===== src/rtl/div32_seq.sv =====
// div32_seq: multi-cycle unsigned restoring divider that drives an external shared add/sub unit.
module div32_seq #(
    parameter int WIDTH = 32
) (
    input  logic             clk,
    input  logic             rst,
    input  logic             start_i,
    input  logic [WIDTH-1:0] dividend_i,
    input  logic [WIDTH-1:0] divisor_i,
    output logic             busy_o,
    output logic             done_o,
    output logic             div_by_zero_o,
    output logic [WIDTH-1:0] quotient_o,
    output logic [WIDTH-1:0] remainder_o,
    output logic [WIDTH-1:0] add_a_o,
    output logic [WIDTH-1:0] add_b_o,
    output logic             add_sub_o,
    input  logic [WIDTH-1:0] add_s_i,
    input  logic             add_co_i
);
    localparam int CW = $clog2(WIDTH);
    typedef enum logic [1:0] {IDLE, CALC, DONE} state_t;
    state_t           state_q, state_d;
    logic [WIDTH-1:0] d_q, d_d, q_q, q_d, r_q, r_d, quo_q, quo_d, rem_q, rem_d;
    logic [CW-1:0]    cnt_q, cnt_d;
    logic             dbz_q, dbz_d;
    logic [WIDTH-1:0] rs;
    logic             qbit;
    // Shifted partial remainder; the bit shifted out of R is the 33rd bit of the trial value.
    assign rs        = {r_q[WIDTH-2:0], q_q[WIDTH-1]};
    assign qbit      = r_q[WIDTH-1] | add_co_i;
    assign busy_o    = state_q == CALC;
    assign done_o    = state_q == DONE;
    assign add_a_o   = busy_o ? rs : '0;
    assign add_b_o   = busy_o ? d_q : '0;
    assign add_sub_o = busy_o;
    assign div_by_zero_o = dbz_q;
    assign quotient_o    = quo_q;
    assign remainder_o   = rem_q;
    always_comb begin
        state_d = state_q;
        d_d     = d_q;
        q_d     = q_q;
        r_d     = r_q;
        cnt_d   = cnt_q;
        quo_d   = quo_q;
        rem_d   = rem_q;
        dbz_d   = dbz_q;
        case (state_q)
            IDLE: if (start_i) begin
                d_d   = divisor_i;
                q_d   = dividend_i;
                r_d   = '0;
                cnt_d = CW'(WIDTH - 1);
                dbz_d = divisor_i == '0;
                state_d = dbz_d ? DONE : CALC;
                if (dbz_d) begin
                    quo_d = '1;
                    rem_d = dividend_i;
                end
            end
            CALC: begin
                r_d   = qbit ? add_s_i : rs;
                q_d   = {q_q[WIDTH-2:0], qbit};
                cnt_d = cnt_q - CW'(1);
                if (cnt_q == '0) begin
                    state_d = DONE;
                    quo_d   = q_d;
                    rem_d   = r_d;
                end
            end
            default: state_d = IDLE;
        endcase
    end
    always_ff @(posedge clk) begin
        if (rst) begin
            state_q <= IDLE;
            d_q     <= '0;
            q_q     <= '0;
            r_q     <= '0;
            cnt_q   <= '0;
            quo_q   <= '0;
            rem_q   <= '0;
            dbz_q   <= 1'b0;
        end else begin
            state_q <= state_d;
            d_q     <= d_d;
            q_q     <= q_d;
            r_q     <= r_d;
            cnt_q   <= cnt_d;
            quo_q   <= quo_d;
            rem_q   <= rem_d;
            dbz_q   <= dbz_d;
        end
    end
endmodule


===== config.mk =====
export PLATFORM = asap7
export DESIGN_NAME = div32_seq
export DESIGN_NICKNAME = d
export VERILOG_FILES = /design/src/rtl/div32_seq.sv
export SDC_FILE = /design/constraint.sdc
export NUM_CORES = 1
export LEC_CHECK = 0
export ABC_CLOCK_PERIOD_IN_PS = 274
export BUFFER_PORTS_ARGS = -buffer_cell BUFx2_ASAP7_75t_R
export CAP_MARGIN = 5
export CORE_UTILIZATION = 40
export CORNER = BC
export CTS_CLUSTER_DIAMETER = 30
export DETAILED_ROUTE_END_ITERATION = 16
export HOLD_SLACK_MARGIN = 6.0
export PLACE_DENSITY = 0.6
export SYNTH_ARGS = -nofsm -noshare
export SYNTH_HDL_FRONTEND = slang
export SYNTH_SLANG_ARGS = --single-unit

===== constraint.sdc =====
# times in ps, capacitances in fF
create_clock -name clk -period 274 [get_ports clk]
set_clock_uncertainty 10 [all_clocks]
set_input_delay 13.7 -clock clk [delete_from_list [all_inputs] [get_ports clk]]
set_output_delay 13.7 -clock clk [all_outputs]
set_load 5 [all_outputs]

==> flow_metrics.tcl, run 1 <==
set metrics [dict create \
    outcome "complete, no violations" \
    drtPass1Iterations 5 \
    holdCritStartpoint "dividend_i[16]" \
    finalInstanceArea_sq_um 175 \
    p_sw_share_pct 34.3 \
    dp.cells 1281 \
    start_util_pct 41.0 \
    overflow 0 \
    synthAdderAreaFrac_pct 0 \
    fin_nets 1606 \
    async_flop_share_pct 0 \
    ys_warn_count 1 \
    wl_m4_um 462 \
    wl_m2_um 1290 \
    power_frac_clock_pct 26.3 \
    grt_use_total_pct 10.7 \
    diodes 0 \
    drtIter0Drc 404 \
    synth_comb_area_leader "compound AO/OA/AOI/OAI gates" \
    static-leakage-power_nw 103 \
    netlist_area_sq_um 128 \
    holdPathStages 5 \
    yosysSeqAreaShare_pct 38.3 \
    crit_required_ps 250 \
    place_ws_ps 42.4 \
    critPathCapture "add_b_o[3]" \
    cts_buffer_depth 2 \
    r2r_cells 9 \
    grt_pass1_vias 10711 \
    die_h_um 19.9 \
    relSlewSlack_pct 55.9 \
    dieArea_sq_um 396 \
    r2r_slack_ps 10 \
    worst_ep_arrival_time_ps 249 \
    core_area_sq_um 313 \
    startpoint "state_q[1]" \
    period_minus_slack_ps 273 \
    yosys.area_share.simple_pct 15.0 \
    vias_per_cell 7.15 \
    switching_power_mw 1.09 \
    min-delay-path-class "in -> reg" \
    seqPwrFrac_pct 38.7 \
    end_kind "output pin" \
    setup_viol 0 \
    fmax_mhz 3660 \
    path_class "reg -> out" \
    post-dp-hpwl_um 2290 \
    power_density_mw_per_mm2 18100 \
    die_w_um 19.9 \
    drive_gt1_share_pct 55.7 \
    place.gp.congestion 0.555 \
    synth_cell_types 24 \
    intPower_mw 2.09 \
    highest_layer "M5" \
    post-route-util_pct 56.0 \
    synthTopCellsByArea "DFFHQNx1 (38%), AO222x2 (8.6%), AO21x1 (8.5%)" \
    drv_slew 0 \
    io_buffers 231 \
    timing.rr.start "state_q[0]" \
    synth_xor_area_share_pct 0.125 \
    min_period_over_period_pct 99.6 \
    power_frac_comb_pct 35.0 \
    place_area_sq_um 144 \
    hold_viol_final 0 \
    rsz0062_at_grt "no" \
    area_delta_synth_final_pct 36.7 \
    cts_made_buffers 17 \
    m3_length_um 1850 \
    rr_endpoint "q_q[31]" \
    cts-root-buf "BUFx4" \
    fillers 1633 \
    num_rows 65 \
    syn_nets 1101 \
    syn_avg_cell_area_sq_um 0.128 \
    io_pins 232 \
    cts.clk_slew.worst_paths_ps 14 \
    cts_tree "done" \
    startpoint_type "register" \
    synth_ff_type "DFFHQNx1" \
    finalNonFillerCells 1649 \
    clock-sinks 168 \
    drt_wl_total_um 3710 \
    detail-route-antenna-nets 0 \
    yosysTopAreaCell "DFFHQNx1" \
    grt_max_degree 103 \
    drc 0 \
    setup_slack_ps 0.976 \
    ir_drop_v 0.00573 \
    clock_latency_ps 63 \
    netlist.area_leader.share_pct 38.3 \
    tightest_slew_ps 141 \
    grt_pass1_wl_um 5410 \
    synth-compound-area-share_pct 35.4 \
    tns_ps 0 \
    cts.htree.levels 4 \
    ys_ff_latch 168 \
    syn_inst 1001 \
    cap_violations 0 \
    path_max_fanout 51 \
    routed-via-count 11786 \
    wl_per_cell_um 2.25 \
]
## routing by layer
metal / vias up / global-route usage (%)
M4: 128 / 4.07
M5: 0 / 2.37
M6: 0 / 0
M2: 6180 / 23.5
M7: - / 0
M1: 4567 / -
M3: 911 / 21.9
## metrics by stage
| step | power, mW | hold WS, ps |
|---|---|---|
| final | 3.18 | 7.06 |
| after global routing | 3.25 | 6.19 |
| after CTS | 3.13 | -20.5 |
| after detailed placement | 2.21 | 27.1 |
| after global placement | 2.21 | 26.9 |
| after floorplan | 2.02 | 14.8 |
## worst min path at each step
| stage | endpoint | slack (ps) |
|---|---|---|
| 2_1_floorplan | d_q[0] | 15 |
| 3_3_place_gp | d_q[16] | 27 |
| 3_5_place_dp | d_q[25] | 27 |
| 4_1_cts | q_q[16] | -20 |
| 5_1_grt | d_q[5] | 6 |
| 6_report | q_q[16] | 7 |
## synthesized netlist by cell type (4+ instances only)
library cell and count:
OR4x1 5, BUFx2 106, INVx1 137, BUFx6f 4
NAND2x1 37, DFFHQNx1 168, AOI211x1 34, AO21x1 124
OR5x1 4, AO222x2 63, OA211x2 69, AO221x1 33
AND3x1 35, NOR2x1 98, OA21x2 39, AND2x2 33
## registers in the layout, summed over array words and instances, names as in the netlist
register,cells
cnt_q,5
d_q,32
div_by_zero_o,1
q_q,32
quotient_o,32
r_q,32
remainder_o,32
state_q,2
## power by group through the flow
stage | logic, mW | clock network (mW) | registers, mW
2_1_floorplan | 0.775 | 0 | 1.24
3_3_place_gp | 0.949 | 0 | 1.26
3_5_place_dp | 0.949 | 0 | 1.26
4_1_cts | 1.07 | 0.838 | 1.23
5_1_grt | 1.15 | 0.866 | 1.23
6_report | 1.11 | 0.836 | 1.23
## cell type report
type	instances	area (sq um)	share of cell area, %
Sequential cell	168	49.0	28.0
Timing Repair Buffer	596	45.1	25.8
Inverter	137	6.02	3.44
Clock buffer	20	3.79	2.17
Multi-Input combinational cell	586	65.2	37.3
Tap cell	130	3.79	2.17
Clock inverter	12	2.14	1.22
## repair_timing
item                                   4_1_cts  5_1_grt
endpoints found under the hold margin      158       64
cloned                                       0        2
setup buffers                                0        2
hold buffers                               265       68
pin swaps                                    0        1
setup endpoints to repair                   18       34
gates resized for setup                      5        8
## critical path, cell delays in order, from the launching register on
cell,delay [ps]
DFFHQNx1,46
BUFx6f,22
NAND2x2,14
BUFx24,24
NOR2x1,19
BUFx2,24
## layout by cell type (no fill, tap or decap), drive strengths merged
master,instances
DFFHQN,168
OR5,4
NOR2,98
AND2,34
AO221,33
AND4,2
OR2,1
AOI21,3
OA211,69
AOI211,34
OR3,1
CKINVDC,4
OR4,5
AO32,1
OAI21,2
OA21,39
AND3,35
AO21,124
INV,145
NAND2,37
AO222,63
BUF,616
XNOR2,1
## logic make-up (layout without fill, tap and decap cells)
group           after synthesis  count (layout)
flops                       168             168
buf+inv                     247             765
compound gates              368             368
simple gates                217             217
xor+xnor                      1               1
No activity file was read; power rests on OpenSTA's default activity.
==> run 2, diff against run 1 <==
--- a/config.mk
+++ b/config.mk
@@ -6,14 +6,14 @@
 export NUM_CORES = 1
 export LEC_CHECK = 0
 export ABC_CLOCK_PERIOD_IN_PS = 274
-export BUFFER_PORTS_ARGS = -buffer_cell BUFx2_ASAP7_75t_R
 export CAP_MARGIN = 5
 export CORE_UTILIZATION = 40
 export CORNER = BC
 export CTS_CLUSTER_DIAMETER = 30
 export DETAILED_ROUTE_END_ITERATION = 16
+export DONT_BUFFER_PORTS = 1
 export HOLD_SLACK_MARGIN = 6.0
-export PLACE_DENSITY = 0.6
+export PLACE_DENSITY = 0.54
 export SYNTH_ARGS = -nofsm -noshare
 export SYNTH_HDL_FRONTEND = slang
 export SYNTH_SLANG_ARGS = --single-unit
==> flow_metrics.tcl, run 2 (synthesis gave the netlist of run 1 again) <==
set metrics [dict create \
    outcome "finished with violations" \
    failed_checks "hold timing, setup timing" \
    io_pins 232 \
    hold-worst-slack_ps -14.5 \
    static-leakage-power_nw 97.9 \
    start_util_pct 41.0 \
    cts-root-buf "BUFx4" \
    crit_required_ps 250 \
    drv_slew 0 \
    detail-route-antenna-nets 0 \
    cap_violations 0 \
    drtPass1Iterations 6 \
    fmax_mhz 3030 \
    path_class "reg -> out" \
    worst_ep_arrival_time_ps 306 \
    tns_ps -1782 \
    relSlewSlack_pct 19.0 \
    setup_viol 48 \
    drt_wl_total_um 3800 \
    drtIter0Drc 351 \
    grt_pass1_vias 9449 \
    area_delta_synth_final_pct 30.8 \
    clock_latency_ps 64 \
    wl_per_cell_um 2.43 \
    setup_slack_ps -55.6 \
    clock-sinks 168 \
    tightest_slew_ps 259 \
    ir_drop_v 0.00606 \
    power_density_mw_per_mm2 19200 \
    fillers 1649 \
    cts.htree.levels 4 \
    dieArea_sq_um 396 \
    post-dp-hpwl_um 2230 \
    cts.clk_slew.worst_paths_ps 13 \
    rsz0062_at_grt "yes" \
    layout_common_cells "BUFx2 (479), DFFHQNx1 (168), INVx1 (135), AO21x1 (123), NOR2x1 (94)" \
    grt_max_degree 104 \
    grt_use_total_pct 10.7 \
    cts_tree "done" \
    vias_per_cell 7.45 \
    core_area_sq_um 313 \
    cts_buffer_depth 2 \
    period_minus_slack_ps 330 \
    num_rows 65 \
    startpoint_type "register" \
    min-delay-path-class "in -> reg" \
    fin_total_pwr_mw 3.21 \
    fin_nets 1518 \
    end_kind "output pin" \
    place.gp.congestion 0.560 \
    routed-via-count 11627 \
    multi_input_area_sq_um 65.2 \
    grt_pass1_wl_um 5250 \
    seq_area_sq_um 49.0 \
    hold_viol_final 32 \
    min_period_over_period_pct 120 \
    path_max_fanout 102 \
    drc 0 \
    cts_made_buffers 17 \
    die_w_um 19.9 \
    io_buffers 0 \
    overflow 0 \
    postCtsSetupBuffers 0 \
    diodes 0 \
    final_common_cell "BUFx2" \
    drive_gt1_share_pct 52.9 \
    die_h_um 19.9 \
]
run 2: changes by cell type in the layout (fill, tap and decap cells not counted), sizes merged:
| cell | delta |
|---|---|
| BUF | -83 |
| INV | -1 |
| CKINVDC | -4 |
run 2: routing by layer:
layer  vias to the layer above  global-route usage, %  routed length (um)  part of all wire (%)
M1                        4391                      -                   -                     -
M2                        6158                   22.6                1310                    35
M3                         926                   21.6                1880                    50
M4                         150                   4.49                 442                    12
M5                           2                   3.39                 161                   4.2
M6                           0                      0                   0                     0
M7                           -                      0                   0                     0
run 2: power breakdown:
group | internal (mW) | switching [mW] | total (mW)
clock | 0.513 | 0.381 | 0.893
combinational | 0.512 | 0.576 | 1.09
sequential | 1.13 | 0.0965 | 1.23
total | 2.16 | 1.05 | 3.21
run 2: area by class of cell:
type	instances	area share, %
tap	130	2.26
inverter	137	3.59
multi-input combinational	586	38.9
timing repair buffer	508	22.7
clock inverter	7	0.366
sequential	168	29.2
clock buffer	25	2.94
run 2: worst paths after layout:
path              cells past startpoint      startpoint  slack (ps)         endpoint
setup / recovery                      4      state_q[0]         -56       add_b_o[9]
hold / removal                        4  dividend_i[13]         -14  remainder_o[13]
setup reg to reg                      8      state_q[0]         -44  remainder_o[29]
hold reg to reg                       2   quotient_o[5]          41    quotient_o[5]
run 2: through the flow:
| step | setup slack, ps | instances | area, sq um | utilization [%] | hold WS (ps) |
|---|---|---|---|---|---|
| after floorplan | 52.0 | 1001 | 128 | - | 14.8 |
| after global placement | 42.7 | 1051 | 127 | 40.6 | 14.9 |
| after detailed placement | 41.2 | 1051 | 127 | 40.6 | 15.0 |
| after CTS | 8.46 | 1299 | 148 | 47.4 | -38.2 |
| after global routing | -33.9 | 1561 | 168 | 53.6 | -18.0 |
| final | -55.6 | 1561 | 168 | 53.6 | -14.5 |
run 2: timing repair:
action,4_1_cts,5_1_grt
setup endpoints to repair,27,39
cloned,0,0
hold endpoints to repair,167,122
hold buffers,217,262
run 2: worst max-delay path: stages (launching register included):
cell and delay [ps]:
DFFHQNx1 39, INVx1 24, NAND2x2 17, BUFx10 26, NOR2x1 55
==> run 3, diff against run 2 <==
--- a/config.mk
+++ b/config.mk
@@ -14,6 +14,7 @@
 export DONT_BUFFER_PORTS = 1
 export HOLD_SLACK_MARGIN = 6.0
 export PLACE_DENSITY = 0.54
+export SETUP_SLACK_MARGIN = 10.0
 export SYNTH_ARGS = -nofsm -noshare
 export SYNTH_HDL_FRONTEND = slang
 export SYNTH_SLANG_ARGS = --single-unit
==> flow_metrics.tcl, run 3 (synthesis gave the netlist of run 1 again) <==
set metrics [dict create \
    drive_gt1_share_pct 54.4 \
    min-delay-path-class "in -> reg" \
    power_frac_clock_pct 27.7 \
    startpoint "rst" \
    wl_m2_um 1320 \
    cts_tree "done" \
    intPower_mw 2.16 \
    grt_pass1_wl_um 5270 \
    clock-sinks 168 \
    area_delta_synth_final_pct 32.4 \
    min_period_over_period_pct 95.2 \
    start_util_pct 41.0 \
    hold_viol_final 20 \
    grt_pass1_vias 9474 \
    die_w_um 19.9 \
    fillers 1664 \
    detail-route-antenna-nets 0 \
    setup_viol 0 \
    cts.htree.levels 4 \
    crit_required_ps 321 \
    switching_power_mw 1.07 \
    drt_wl_total_um 3850 \
    tightest_slew_ps 174 \
    io_buffers 0 \
    seqPwrFrac_pct 38.2 \
    dp.cells 1051 \
    fmax_mhz 3830 \
    failed_checks "hold timing" \
    path_class "in -> reg" \
    grt_max_degree 104 \
    holdCritStartpoint "add_s_i[27]" \
    highest_layer "M5" \
    cts_buffer_depth 2 \
    relSlewSlack_pct 45.7 \
    startpoint_type "input port" \
    power_density_mw_per_mm2 19100 \
    post-dp-hpwl_um 2230 \
    finalNonFillerCells 1566 \
    cts-root-buf "BUFx4" \
    drtPass1Iterations 5 \
    static-leakage-power_nw 99.7 \
    io_pins 232 \
    routed-via-count 11761 \
    outcome "finished with violations" \
    rsz0062_at_grt "no" \
    core_area_sq_um 313 \
    period_minus_slack_ps 261 \
    vias_per_cell 7.51 \
    drtIter0Drc 358 \
    place.gp.congestion 0.560 \
    timing.rr.start "state_q[1]" \
    hold-worst-slack_ps -4.09 \
    drc 0 \
    num_rows 65 \
    cts.clk_slew.worst_paths_ps 14 \
    end_kind "register" \
    cts_made_buffers 17 \
    dieArea_sq_um 396 \
    layout_common_cells "BUFx2 (479), DFFHQNx1 (167), INVx1 (134), AO21x1 (123), NOR2x1 (77)" \
    worst_ep_arrival_time_ps 307 \
    final_common_cell "BUFx2" \
    drv_slew 0 \
    clock_latency_ps 64 \
    overflow 0 \
    wl_per_cell_um 2.46 \
    power_frac_comb_pct 34.1 \
    cap_violations 0 \
    die_h_um 19.9 \
    fin_nets 1523 \
    p_sw_share_pct 33.0 \
    ir_drop_v 0.00564 \
    diodes 0 \
    path_max_fanout 103 \
    grt_use_total_pct 10.7 \
    m3_length_um 1920 \
    wl_m4_um 444 \
    tns_ps 0 \
    post-route-util_pct 54.2 \
]
## run 3: path summary, 6_finish.rpt
kind                    end  slack [ps]  cells past startpoint
max reg2reg  remainder_o[6]          15                      7
min reg2reg   quotient_o[5]          41                      2
max                 d_q[30]          13                      8
min                 r_q[27]          -4                      5
## run 3: power groups by stage
stage          Clock (mW)  Combinational [mW]  Sequential (mW)
4_1_cts             0.899               0.951             1.24
3_3_place_gp            0               0.813             1.26
5_1_grt             0.926                1.15             1.24
2_1_floorplan           0               0.775             1.24
3_5_place_dp            0               0.812             1.26
6_report            0.895                1.10             1.24
## run 3: cell type report
type,count,area (sq um),area share [%]
Multi-Input combinational cell,586,66.1,39.0
Clock buffer,25,4.93,2.91
Sequential cell,168,49.0,28.9
Tap cell,130,3.79,2.24
Inverter,137,6.04,3.56
Clock inverter,7,0.612,0.361
Timing Repair Buffer,513,39.0,23.0
## run 3: metrics by stage
step | setup slack, ps | power, mW | area [sq um] | hold slack, ps
after global routing | 13.4 | 3.31 | 170 | -6.94
after global placement | 42.7 | 2.07 | 127 | 14.9
after detailed placement | 41.2 | 2.07 | 127 | 15.0
after floorplan | 52.0 | 2.02 | 128 | 14.8
after CTS | 13.5 | 3.09 | 150 | -38.2
final | 13.2 | 3.23 | 170 | -4.09
## run 3: routing by layer
metal	vias up	track usage [%]
M1	4401	-
M2	6311	22.7
M3	894	21.6
M6	0	0
M7	-	0
M4	155	4.52
M5	0	3.38
## run 3: worst max-delay path: stages
cell,delay [ps]
BUFx2,12
BUFx8,42
INVx2,16
BUFx6f,33
OA211x2,62
BUFx2,16
BUFx2,13
BUFx2,12
## run 3: repair_timing
action	in CTS	in global routing
gates cloned	0	2
hold endpoints to repair	167	122
hold buffers	217	262
setup buffers	0	2
pin swaps	0	2
endpoints found under the setup margin	27	27
